## src/rtl/imm_expand_stage.sv

```systemverilog
// Immediate-expansion stage between decode and execute.
// Expands a raw immediate according to a 2-bit mode (zero-extend, sign-extend,
// upper placement, branch offset) and queues the result with its destination
// tag in a 2-entry in-order buffer with valid/ready handshakes on both sides.
module imm_expand_stage #(
    parameter int IMM_W  = 16,
    parameter int DATA_W = 32,
    parameter int TAG_W  = 5
) (
    input  logic              clk,
    input  logic              reset,
    input  logic              flush,
    input  logic              in_valid,
    output logic              in_ready,
    input  logic [IMM_W-1:0]  in_imm,
    input  logic [1:0]        in_mode,
    input  logic [TAG_W-1:0]  in_tag,
    output logic              out_valid,
    input  logic              out_ready,
    output logic [DATA_W-1:0] out_data,
    output logic [TAG_W-1:0]  out_tag
);

    // Branch mode needs two spare bits above the immediate for the shift.
    if (IMM_W < 1 || DATA_W < IMM_W + 2) begin : g_param_check
        $fatal(1, "imm_expand_stage: need IMM_W >= 1 and DATA_W >= IMM_W+2");
    end

    localparam logic [1:0] MODE_ZEXT   = 2'b00;
    localparam logic [1:0] MODE_SEXT   = 2'b01;
    localparam logic [1:0] MODE_UPPER  = 2'b10;
    localparam logic [1:0] MODE_BRANCH = 2'b11;

    // Pure bit placement: no carries, so no flags are produced.
    function automatic logic [DATA_W-1:0] expand_imm(
        input logic [IMM_W-1:0] imm,
        input logic [1:0]       mode
    );
        logic signed [IMM_W-1:0]  imm_s;
        logic signed [DATA_W-1:0] sext;
        logic [DATA_W-1:0]        res;
        imm_s = $signed(imm);
        sext  = DATA_W'(imm_s);
        res   = '0;
        case (mode)
            MODE_ZEXT:   res = {{(DATA_W-IMM_W){1'b0}}, imm};
            MODE_SEXT:   res = sext;
            MODE_UPPER:  res = {imm, {(DATA_W-IMM_W){1'b0}}};
            MODE_BRANCH: res = {sext[DATA_W-3:0], 2'b00};
            default:     res = '0;
        endcase
        return res;
    endfunction

    logic [DATA_W-1:0] r_data0, r_data1;
    logic [TAG_W-1:0]  r_tag0,  r_tag1;
    logic [1:0]        r_count;

    logic [DATA_W-1:0] w_exp;
    logic              w_push;
    logic              w_pop;

    // Handshake decode and combinational expansion of the incoming immediate.
    always_comb begin
        in_ready  = (r_count < 2'd2) && !reset;
        out_valid = (r_count != 2'd0);
        out_data  = out_valid ? r_data0 : '0;
        out_tag   = out_valid ? r_tag0  : '0;
        w_push    = in_valid && in_ready;
        w_pop     = out_valid && out_ready;
        w_exp     = expand_imm(in_imm, in_mode);
    end

    // Buffer update: reset, then flush, then push/pop.
    always_ff @(posedge clk) begin
        if (reset || flush) begin
            r_count <= 2'd0;
            r_data0 <= '0;
            r_tag0  <= '0;
            r_data1 <= '0;
            r_tag1  <= '0;
        end else begin
            case ({w_push, w_pop})
                2'b10: begin
                    if (r_count == 2'd0) begin
                        r_data0 <= w_exp;
                        r_tag0  <= in_tag;
                    end else begin
                        r_data1 <= w_exp;
                        r_tag1  <= in_tag;
                    end
                    r_count <= r_count + 2'd1;
                end
                2'b01: begin
                    r_data0 <= r_data1;
                    r_tag0  <= r_tag1;
                    r_data1 <= '0;
                    r_tag1  <= '0;
                    r_count <= r_count - 2'd1;
                end
                2'b11: begin
                    // Only reachable with one entry held: the head leaves and
                    // the new entry takes its place.
                    r_data0 <= w_exp;
                    r_tag0  <= in_tag;
                end
                default: begin
                end
            endcase
        end
    end

endmodule
```

## config.mk

```make
export PLATFORM = ihp-sg13g2
export DESIGN_NAME = imm_expand_stage
export DESIGN_NICKNAME = d
export VERILOG_FILES = /design/src/rtl/imm_expand_stage.sv
export SDC_FILE = /design/constraint.sdc
export NUM_CORES = 1
export LEC_CHECK = 0
export ABC_AREA = 1
export BUFFER_PORTS_ARGS = -buffer_cell sg13g2_buf_2
export CAP_MARGIN = 40
export CORE_MARGIN = 22
export CORE_UTILIZATION = 49
export CTS_CLUSTER_DIAMETER = 50
export DETAILED_ROUTE_END_ITERATION = 8
export HOLD_SLACK_MARGIN = 0.03
export MAX_ROUTING_LAYER = Metal4
export PLACE_DENSITY_LB_ADDON = 0.1
export SLEW_MARGIN = 30
export SYNTH_ARGS = -nofsm -noshare
export SYNTH_HDL_FRONTEND = slang
export SYNTH_SLANG_ARGS = --single-unit
```

## constraint.sdc

```tcl
create_clock -name clk -period 2.95 [get_ports clk]
set_clock_uncertainty 0.2 [all_clocks]
set_input_delay 0.4425 -clock clk [delete_from_list [all_inputs] [get_ports clk]]
set_output_delay 0.4425 -clock clk [all_outputs]
set_load 0.005 [all_outputs]
```

* Word level (Yosys, flattened, before mapping) *
Cells that the tools add are included.

word-level totals
  logic and storage cells = 40
  output and inout bits = 39
  register bits after elaboration = 76

operators by class
  eq/ne operators = 8
  reduce and logical (&&, ||, !) cells = 12
  mux-type cells = 12
  $lt $le $gt $ge = 1
  add/sub/neg operators = 2

operators by type and width
  cell                                                                count
  32-bit one-hot mux with 4 select lines                              1
  32-bit two-way mux                                                  3
  32-bit one-hot mux with 3 select lines                              1
  32-bit one-hot mux with 2 select lines                              1
  5-bit two-way mux                                                   3
  5-bit one-hot mux with 3 select lines                               1
  5-bit one-hot mux with 2 select lines                               1
  2-bit == test, second input constant                                4
  2-bit by 1-bit == test with 1-bit output, second input constant     2
  2-bit logical NOT                                                   2
  2-bit != test, second input constant                                2
  2-bit one-hot mux with 2 select lines                               1
  2-bit AND reduction                                                 2
  2-bit nonzero test                                                  2
  1-bit logical AND                                                   3
  3-bit nonzero test                                                  1
  2-bit by 1-bit adder with 2-bit output, second input constant       1
  2-bit < comparator, second input constant                           1
  2-bit by 1-bit subtractor with 2-bit output, second input constant  1
  1-bit logical NOT                                                   1
  1-bit logical OR                                                    1

* Longest topological paths before layout *
Gate-level depths: netlist of the first run.

  word-level depth = 6
  gate-level depth with buffers = 11
  mapped depth without buffers = 9

* Worst setup path before layout of the first run *
No wires, ideal clock.

  path kind = input -> register
  start = input in_valid
  end = register r_data0[29]
  setup slack = 1.541 ns
  buffers on the path = 3
  arrival = 1.085 ns
  stages = 10
  data required time = 2.626 ns
  setup time = 0.124 ns
  path through = inv_1 > nor3_2 > nand2_1 > buf_4 > nand2_2 > buf_8 > inv_4 > buf_4 > a21oi_1 > a21oi_1

on the way
  cells in the longest elaborated chain, start to end = 4
  elaborated cells on any way between the ends = 8
  those cells by class = 4 x eq/ne; 1 x mux; 3 x reduce/logical

RTL lines
  item                                                                              line  RTL
  from (decl)                                                                       13    input logic in_valid,
  1-bit logical AND *                                                               69    w_push = in_valid && in_ready;
  2-bit == test / 2-bit by 1-bit == test with 1-bit output (equally long branches)  83    case ({w_push, w_pop})
  2-bit != test (no line) / 3-bit nonzero test (equally long branches)              --
  2-bit AND reduction (no line)                                                     --
  to (signal assigned)                                                              86    r_data0 <= w_exp;
  to (signal assigned)                                                              95    r_data0 <= r_data1;
  to (signal assigned)                                                              104   r_data0 <= w_exp;
  to (decl)                                                                         55    logic [DATA_W-1:0] r_data0, r_data1;

Every way passes the cells marked *; elsewhere a longest branch is shown, timed or not.
A chain may end at the register's enable or synchronous reset.

* Worst setup path in the final report of the first run *
  start = register r_count[1]
  end = output out_data[14]

on the way
  cells in the longest elaborated chain, start to end = 2

RTL lines
  item                    line  RTL
  from (decl)             57    logic [1:0] r_count;
  from (signal assigned)  92    r_count <= r_count + 2'd1;
  from (signal assigned)  99    r_count <= r_count - 2'd1;
  2-bit nonzero test      66    out_valid = (r_count != 2'd0);
  32-bit two-way mux      67    out_data = out_valid ? r_data0 : '0;
  to (decl)               20    output logic [DATA_W-1:0] out_data,

Every way passes these cells.

==> results of run 1 <==
[worst max path at each step]
stage                                           to                    start  cells past startpoint
after floorplan           r_data0[29]$_SDFFE_PP0P_                 in_valid                     10
after global placement     r_data0[1]$_SDFFE_PP0P_                    reset                      7
after detailed placement  r_data0[25]$_SDFFE_PP0P_                 in_valid                     10
after CTS                              out_data[3]  r_count[1]$_SDFFE_PP0P_                      5
after global routing                  out_data[17]  r_count[0]$_SDFFE_PP0P_                      5
final                                 out_data[14]  r_count[1]$_SDFFE_PP0P_                      5
[flip-flops by register name (all words and copies together), names as in the netlist]
register  count
r_count       2
r_data0      32
r_data1      32
r_tag0        5
r_tag1        5
[stage by stage]
step           instance area [um2]  cells   util  setup slack (ns)  hold WS [ns]
2_1_floorplan                 8620    662      -              1.54        0.0848
3_3_place_gp                  9060    739  0.567              1.01        0.0983
3_5_place_dp                  9060    739  0.567             0.953         0.102
4_1_cts                       9470    760  0.592             0.947        0.0926
5_1_grt                       9470    760  0.592             0.831        0.0915
6_report                      9470    760  0.592             0.995         0.105
[worst max-delay path: stages, from the launching register on]
cell and delay (ns):
dfrbpq_1 0.21, nor2_1 0.18, buf_1 0.22, buf_1 0.21, nor2b_1 0.07, buf_2 0.08
[routing by layer]
metal / up-vias / global-route usage / part of all wire
Metal1: 2204 / - / -
Metal2: 1862 / 0.197 / 0.52
Metal3: 77 / 0.127 / 0.45
Metal4: 0 / 0 / 0.027
Metal5: - / - / 0
[logic make-up after synthesis]
kind of cell	count (synthesis)
flops	76
compound gates	109
buf+inv	71
xor+xnor	1
other cells	1
simple gates	329
[layout make-up]
type                       instances  area, um2  area share
tie                               76        552      0.0582
timing repair buffer             125       1030       0.108
inverter                          23        134      0.0142
multi-input combinational        439       3620       0.382
clock inverter                     4       21.8     0.00230
clock buffer                      17        392      0.0414
sequential                        76       3720       0.393
[cells in the final DEF (no fill, tap or decap)]
cell        n
a21oi_1    55
a21oi_2     1
buf_1      59
buf_2      66
buf_4       1
buf_8      16
dfrbpq_1   76
inv_1      24
inv_2       2
inv_4       1
nand2_1   141
nand2_2     7
nand2b_1    1
nand3_1    51
nor2_1     76
nor2_2      1
nor2b_1    51
nor3_2      1
o21ai_1    53
tiehi      76
xnor2_1     1
[report_power, final]
part | switching, W | total, W | internal (W)
Clock | 0.000283 | 0.000696 | 0.000413
Sequential | 0.0000142 | 0.00147 | 0.00145
Combinational | 0.000171 | 0.000262 | 0.0000909
==> metrics.md, run 1 <==
| Metric | Value |
|---|---|
| Run status | complete, but fails checks |
| Failing checks | fanout limit |
| Slew headroom | 0.862 |
| CTS Hold Buffers Added | 0 |
| Clk Latency, worst-skew pair | 0.34 ns |
| Drt pass-1 iters | 4 |
| Mux cell area share after synthesis | 0 |
| Routed Antenna Nets | 0 |
| Power Total | roughly 0.0024 W |
| Synth area leader | dfrbpq_1 |
| CP arrival | ~1.3 ns |
| Worst Hold Class | in2reg |
| Initial core utilization | 0.505 |
| Achievable Freq | 511 MHz |
| Largest family of logic cells by synthesized area | simple AND/OR/NAND/NOR gates |
| Clock tree buffer depth | 2 |
| 1st-iter DRT viols | 184 |
| Post-CTS resize count | 0 |
| H-tree depth | 4 |
| # rows | 33 |
| Tapcells | 0 |
| Hold path endpoint | r_tag0[2]$_SDFFE_PP0P_ |
| Number of global-route vias before repair | between 4000 and 5000 |
| FF-to-FF End | r_data1[1]$_SDFFE_PP0P_ |
| Seq/Total Area, Yosys | 0.461 |
| Hold path start | in_tag[2] |
| Max Cap Viol | 0 |
| Remaining DRCs | 0 |
| N_diodes | 0 |
| Share of the synthesized area in the top cell type | 0.461 |
| Gate Count Post-Synth | 587 |
| Area delta synth->final | 17.3% |
| Critical Path RT | 2.31 ns |
| Leak | around 440 nW |
| XOR/XNOR share of the synthesized area | 0.00180 |
| Avg WL per Cell | 22.2 um |
| Die height | 172 um |
| Startpoint Class | register |
| CTS clock-pin slew for the worst setup and hold paths | 0.03 ns |
| Max-fanout violation count | 1 |
| Hold Fails Final Rpt | 0 |
| Power Density | 256 nW/um2 |
| Cells on Worst Hold Path | 3 |
| Slew of the pin with the lowest slew margin | 0.347 ns |
| Synthesized flop and latch total | 76 |
| Worst r2r src | r_count[1]$_SDFFE_PP0P_ |
| Mapped Area | 8080 um2 |
| TritonCTS clock tree | done |
| Detailed-placement wirelength estimate | 13.6 mm |
| Count of final setup violators | 0 |
| Yosys cell types | 21 |
| Final Wtd Congestion | 0.669 |
| Ports | 67 |
| Reg2reg path depth | 9 |
| IR Drop Worst-Case VDD | 4.89 mV |
| Fillers | approximately 940 |
| Slew Viols, Final | 0 |
| Wire length on Metal3 | 7.55 mm |
| Simple-Gate Fraction of Synth Area | 0.324 |
| Synth area leaders | dfrbpq_1, nand2_1, nor2_1, a21oi_1, o21ai_1 |
| Yosys Warn Count | 1 |
| Die area | between 20000 and 30000 um2 |
| Port buffer count | 66 |
| # Post-CTS Setup Buffers | 0 |
| Placeable Area | 16000 um2 |
| Root buffer cell | buf_4 |
| Initial antenna violation count | 0 |
| Crit path kind | reg2out |
| Num CTS Buffers | 17 |
| Unrepaired setup endpoints after global routing | no |
| First-pass GRT wire length | ~27 mm |
| Maximum fanout along the worst path | 8 |
| Top cells by count, synth | nand2_1, dfrbpq_1, nor2_1 |
| Pin count of the biggest net entering global routing | 17 |
| Die width | approximately 170 um |
| Clock Sinks | 76 |
| DR vias/cell | 5.45 |
| Complex-gate fraction of the synthesized area | 0.123 |
| Tot GR Track Use | 0.110 |
| R2r setup slk | about 1.2 ns |
| Post-Route WL | around 17 mm |
| Metal2 WL | 8.84 mm |
| Metal4 wire length | approximately 460 um |
| Layout cell share with drive strength beyond 1 | 0.126 |
| Avg Cell Area, Syn | 13.8 um2 |
| Period utilization | 0.663 |
| Post-synth top flop | dfrbpq_1 |
| Nets@finish | 786 |
| Most frequent cell after synthesis | nand2_1 |
| Fin Setup TNS | 0 ns |
| Grt total ovfl | 0 |
| Final period demand of the worst path | a little under 2 ns |
| Critical Path End Type | primary output |
| Via count | 4143 |
(Power assumes the default switching activity.)
==> inputs of run 2 (changes only) <==
Clock period 2.95 ns to 1.7 ns, I/O delays scaled along.
==> metrics.md, run 2 (synthesis gave the netlist of run 1 again) <==
| Metric | Value |
|---|---|
| R2r setup slk | 0.13 ns |
| Initial core utilization | 0.505 |
| Number of global-route vias before repair | about 4300 |
| Unrepaired setup endpoints after global routing | no |
| Power Density | about 430 nW/um2 |
| Layout cell share with drive strength beyond 1 | 0.148 |
| Placeable Area | 16000 um2 |
| Post-Layout Cell Count | 783 |
| Failing checks | fanout limit |
| Dpl ws | roughly 0.1 ns |
| Via count | 4188 |
| Startpoint Class | register |
| Tot GR Track Use | 0.109 |
| Critical Path RT | 1.24 ns |
| Ports | between 60 and 70 |
| Achievable Freq | 630 MHz |
| Grt total ovfl | 0 |
| Port buffer count | 66 |
| IR Drop Worst-Case VDD | 9.13 mV |
| Worst r2r src | r_count[0]$_SDFFE_PP0P_ |
| Remaining DRCs | 0 |
| Worst Setup Slack, final | 0.112 ns |
| Post-Layout Inst Area | 9790 um2 |
| Count of final setup violators | 0 |
| N_diodes | 0 |
| Run status | complete, but fails checks |
| Drt pass-1 iters | 4 |
| CTS clock-pin slew for the worst setup and hold paths | around 0.030 ns |
| Most frequent cells in the layout | nand2_1, buf_2, dfrbpq_1, tiehi, nor2_1 |
| Slew Viols, Final | 0 |
| Initial antenna violation count | 0 |
| Pin count of the biggest net entering global routing | 17 |
| Critical Path End Type | primary output |
| Clock Sinks | 76 |
| Clk Latency, worst-skew pair | around 0.33 ns |
| Hold Worst Slack | 0.0448 ns |
| Nets@finish | 809 |
| Cell Area, Placed | 9190 um2 |
| Tapcells | 0 |
| Hold path endpoint | r_data0[18]$_SDFFE_PP0P_ |
| Slew headroom | 0.861 |
| Hold path start | in_imm[2] |
| Leak | 429 nW |
| Die width | 172 um |
| Reg2reg path depth | 8 |
| Hold Fails Final Rpt | 0 |
| Commonest non-fill, non-tap cell in the layout | nand2_1 |
| Slew of the pin with the lowest slew margin | 0.348 ns |
| Clock tree buffer depth | 2 |
| Crit path kind | reg2out |
| Post-placement cell count | 752 |
| Max Cap Viol | 0 |
| Largest regs | r_data0 (32), r_data1 (32) |
| Root buffer cell | buf_4 |
| 1st-iter DRT viols | 150 |
| Maximum fanout along the worst path | 8 |
| CP arrival | roughly 1.1 ns |
| Worst Hold Class | in2reg |
| Post-Route WL | ~17 mm |
| Die area | 29700 um2 |
| Avg WL per Cell | 21.6 um |
| FF-to-FF End | r_data1[25]$_SDFFE_PP0P_ |
| Fin Setup TNS | 0 ns |
| Area delta synth->final | 21.3% |
| H-tree depth | 4 |
| Period utilization | 0.934 |
| Num CTS Buffers | 17 |
| Final period demand of the worst path | 1.59 ns |
| Cells on Worst Hold Path | 5 |
| Detailed-placement wirelength estimate | 13.5 mm |
| # rows | 33 |
| Routed Antenna Nets | 0 |
| Fillers | 900 |
| TritonCTS clock tree | done |
| Final Wtd Congestion | approximately 0.67 |
| DR vias/cell | 5.35 |
| First-pass GRT wire length | 26.5 mm |
| Die height | between 150 and 200 um |
| Max-fanout violation count | 1 |
## run 2: per-stage QoR
step / utilization / total power, W
after floorplan: - / 0.00292
after global placement: 0.575 / 0.00303
after detailed placement: 0.575 / 0.00303
after CTS: 0.608 / 0.00424
after global routing: 0.613 / 0.00438
final: 0.613 / 0.00423
## run 2: where the power goes
group | internal (W) | switching [W]
logic | 0.000188 | 0.000306
registers | 0.00252 | 0.0000239
clock network | 0.000716 | 0.000479
total | 0.00342 | 0.000809
## run 2: routing by layer
| metal | global-route usage | vias to the layer above | wire, um |
|---|---|---|---|
| Metal2 | 0.195 | 1835 | 8790 |
| Metal5 | - | - | 0 |
| Metal3 | 0.127 | 103 | 7620 |
| Metal1 | - | 2250 | - |
| Metal4 | 0 | 0 | 479 |
## run 2: cell type report
| type | instances | area, um2 | share of cell area |
|---|---|---|---|
| Inverter | 23 | 134 | 0.0137 |
| Sequential cell | 76 | 3720 | 0.380 |
| Tie cell | 76 | 552 | 0.0563 |
| Clock inverter | 4 | 21.8 | 0.00222 |
| Multi-Input combinational cell | 439 | 3630 | 0.370 |
| Timing Repair Buffer | 148 | 1350 | 0.137 |
| Clock buffer | 17 | 392 | 0.0400 |
## run 2: what timing repair did
item / CTS / global route
setup buffers: 0 / 1
resized for setup: 3 / 6
pin swaps: 0 / 1
hold buffers: 6 / 3
endpoints found under the setup margin: 12 / 16
endpoints found under the hold margin: 12 / 3
## run 2: how the worst max path moves through the flow
| stage | from | end | slack (ns) | cells after the start |
|---|---|---|---|---|
| 6_report | r_count[0]$_SDFFE_PP0P_ | out_data[18] | 0.11 | 5 |
| 5_1_grt | r_count[0]$_SDFFE_PP0P_ | r_data1[25]$_SDFFE_PP0P_ | 0.006 | 8 |
| 4_1_cts | r_count[1]$_SDFFE_PP0P_ | out_data[14] | 0.002 | 6 |
| 3_5_place_dp | reset | r_data1[19]$_SDFFE_PP0P_ | 0.1 | 9 |
| 3_3_place_gp | in_valid | r_data1[19]$_SDFFE_PP0P_ | 0.14 | 10 |
| 2_1_floorplan | in_valid | r_data0[29]$_SDFFE_PP0P_ | 0.48 | 10 |
## run 2: critical path, stage by stage, from the launching register on
cell and delay [ns]:
dfrbpq_1 0.22, nor2_2 0.13, buf_1 0.16, buf_2 0.16, nor2b_1 0.05, buf_2 0.08
==> inputs of run 3 (changes only) <==
Settings changed: GPL_TIMING_DRIVEN set to 0.
==> metrics.md, run 3 (synthesis gave the netlist of run 1 again) <==
| Metric | Value |
|---|---|
| Maximum fanout along the worst path | 8 |
| Critical Path RT | 1.24 ns |
| Final period demand of the worst path | roughly 1.6 ns |
| Initial core utilization | 0.505 |
| Worst Hold Class | in2reg |
| Hold path start | in_imm[10] |
| Routed Antenna Nets | 0 |
| Tapcells | 0 |
| Grt total ovfl | 0 |
| Number of global-route vias before repair | 4533 |
| Hold Fails Final Rpt | 0 |
| Die height | around 170 um |
| Clk Latency, worst-skew pair | 0.34 ns |
| Detailed-placement wirelength estimate | 15.2 mm |
| N_diodes | 0 |
| Worst Setup Slack, final | around 0.077 ns |
| Critical Path End Type | primary output |
| Metal2 WL | 9.44 mm |
| Leak | 401 nW |
| Crit path kind | reg2out |
| CP arrival | 1.17 ns |
| Ports | 67 |
| Drt pass-1 iters | 5 |
| Final Wtd Congestion | 0.670 |
| 1st-iter DRT viols | 197 |
| TritonCTS clock tree | done |
| Die width | approximately 170 um |
| Max Cap Viol | 0 |
| Pin count of the biggest net entering global routing | 17 |
| Metal4 wire length | around 1.2 mm |
| Power Density | 418 nW/um2 |
| Count of final setup violators | 0 |
| Uppermost layer routed | Metal4 |
| Avg WL per Cell | roughly 23 um |
| DR vias/cell | 5.44 |
| Max-fanout violation count | 1 |
| Startpoint Class | register |
| Clock tree buffer depth | 2 |
| Worst r2r src | r_count[1]$_SDFFE_PP0P_ |
| Crit-path slowest cell | dfrbpq_2 |
| Largest regs | r_data0 (32), r_data1 (32) |
| Commonest non-fill, non-tap cell in the layout | nand2_1 |
| Num CTS Buffers | 17 |
| CTS clock-pin slew for the worst setup and hold paths | 0.03 ns |
| Clock Sinks | 76 |
| Die area | 29700 um2 |
| Failing checks | fanout limit |
| H-tree depth | 4 |
| Wire length on Metal3 | 8.47 mm |
| Worst stage delay on the critical path | 0.21 ns |
| Nets@finish | 840 |
| Layout cell share with drive strength beyond 1 | 0.188 |
| Slew headroom | 0.913 |
| Post-Layout Cell Count | just over 800 |
| Period utilization | 0.954 |
| Placeable Area | ~16000 um2 |
| Remaining DRCs | 0 |
| Port buffer count | 64 |
| Slew Viols, Final | 0 |
| Achievable Freq | 616 MHz |
| Root buffer cell | buf_4 |
| First-pass GRT wire length | 29.2 mm |
| Initial antenna violation count | 0 |
| Tot GR Track Use | 0.124 |
| Area delta synth->final | 28.7% |
| Most frequent cells in the layout | nand2_1, buf_2, nor2_1, tiehi, dfrbpq_1 |
| Run status | complete, but fails checks |
| R2r setup slk | 0.11 ns |
| Post-placement cell count | 771 |
| Fin Setup TNS | 0 ns |
| # rows | 33 |
| Slew of the pin with the lowest slew margin | 0.217 ns |
| Dpl ws | -0.365 ns |
| Via count | 4426 |
| Post-Route WL | between 15 and 20 mm |
| IR Drop Worst-Case VDD | ~12 mV |
| Most frequent CP cell | buf_2 |
| Setup crit start | r_count[1]$_SDFFE_PP0P_ |
| Crit-path cells | nor2_1, buf_2, buf_8, buf_2, buf_8, nor2b_1, buf_2 |
-- run 3: changes by cell type in the layout (fill, tap and decap cells not counted), sizes merged --
cell and delta:
buf +24, dlygate4sd3 +7
-- run 3: per-stage QoR --
step	power [W]	util	hold WS (ns)	instance area, um2
2_1_floorplan	0.00292	-	0.0848	8620
3_3_place_gp	0.00306	0.576	0.0962	9200
3_5_place_dp	0.00310	0.596	0.0982	9530
4_1_cts	0.00434	0.643	0.0334	10300
5_1_grt	0.00450	0.650	0.0387	10400
6_report	0.00435	0.650	0.0480	10400
-- run 3: final cells by class --
| type | count | area [um2] |
|---|---|---|
| Clock inverter | 4 | 21.8 |
| Inverter | 23 | 134 |
| Clock buffer | 17 | 392 |
| Multi-Input combinational cell | 439 | 3630 |
| Tie cell | 76 | 552 |
| Buffer | 48 | 597 |
| Timing Repair Buffer | 131 | 1340 |
| Sequential cell | 76 | 3730 |
| Fill cell | 886 | 5590 |
-- run 3: final timing paths --
| kind | end | depth (start not counted) |
|---|---|---|
| min | r_data0[26]$_SDFFE_PP0P_ | 5 |
| max reg2reg | r_data1[2]$_SDFFE_PP0P_ | 14 |
| min reg2reg | r_data0[11]$_SDFFE_PP0P_ | 2 |
| max | out_data[19] | 7 |
-- run 3: repair_timing --
item | 4_1_cts | 5_1_grt
resized for setup | 20 | 22
hold endpoints to repair | 21 | 0
setup buffers | 1 | 5
pin swaps | 0 | 1
endpoints found under the setup margin | 70 | 91
hold buffers | 16 | 0
-- run 3: critical path: cells and delay by family, from the launching register on --
family / cells / cell delay [ns]
DFF: 1 / 0.21
buffers and inverters: 5 / 0.49
and+or+nand+nor: 2 / 0.14
-- run 3: power by group --
group / internal (W) / switching, W
logic: 0.000262 / 0.000340
registers: 0.00252 / 0.0000239
clock network: 0.000716 / 0.000486
total: 0.00350 / 0.000850
-- run 3: metal layers --
metal / GRT usage / vias to the layer above
Metal5: - / -
Metal4: 0.00486 / 0
Metal3: 0.144 / 145
Metal2: 0.218 / 1962
Metal1: - / 2319
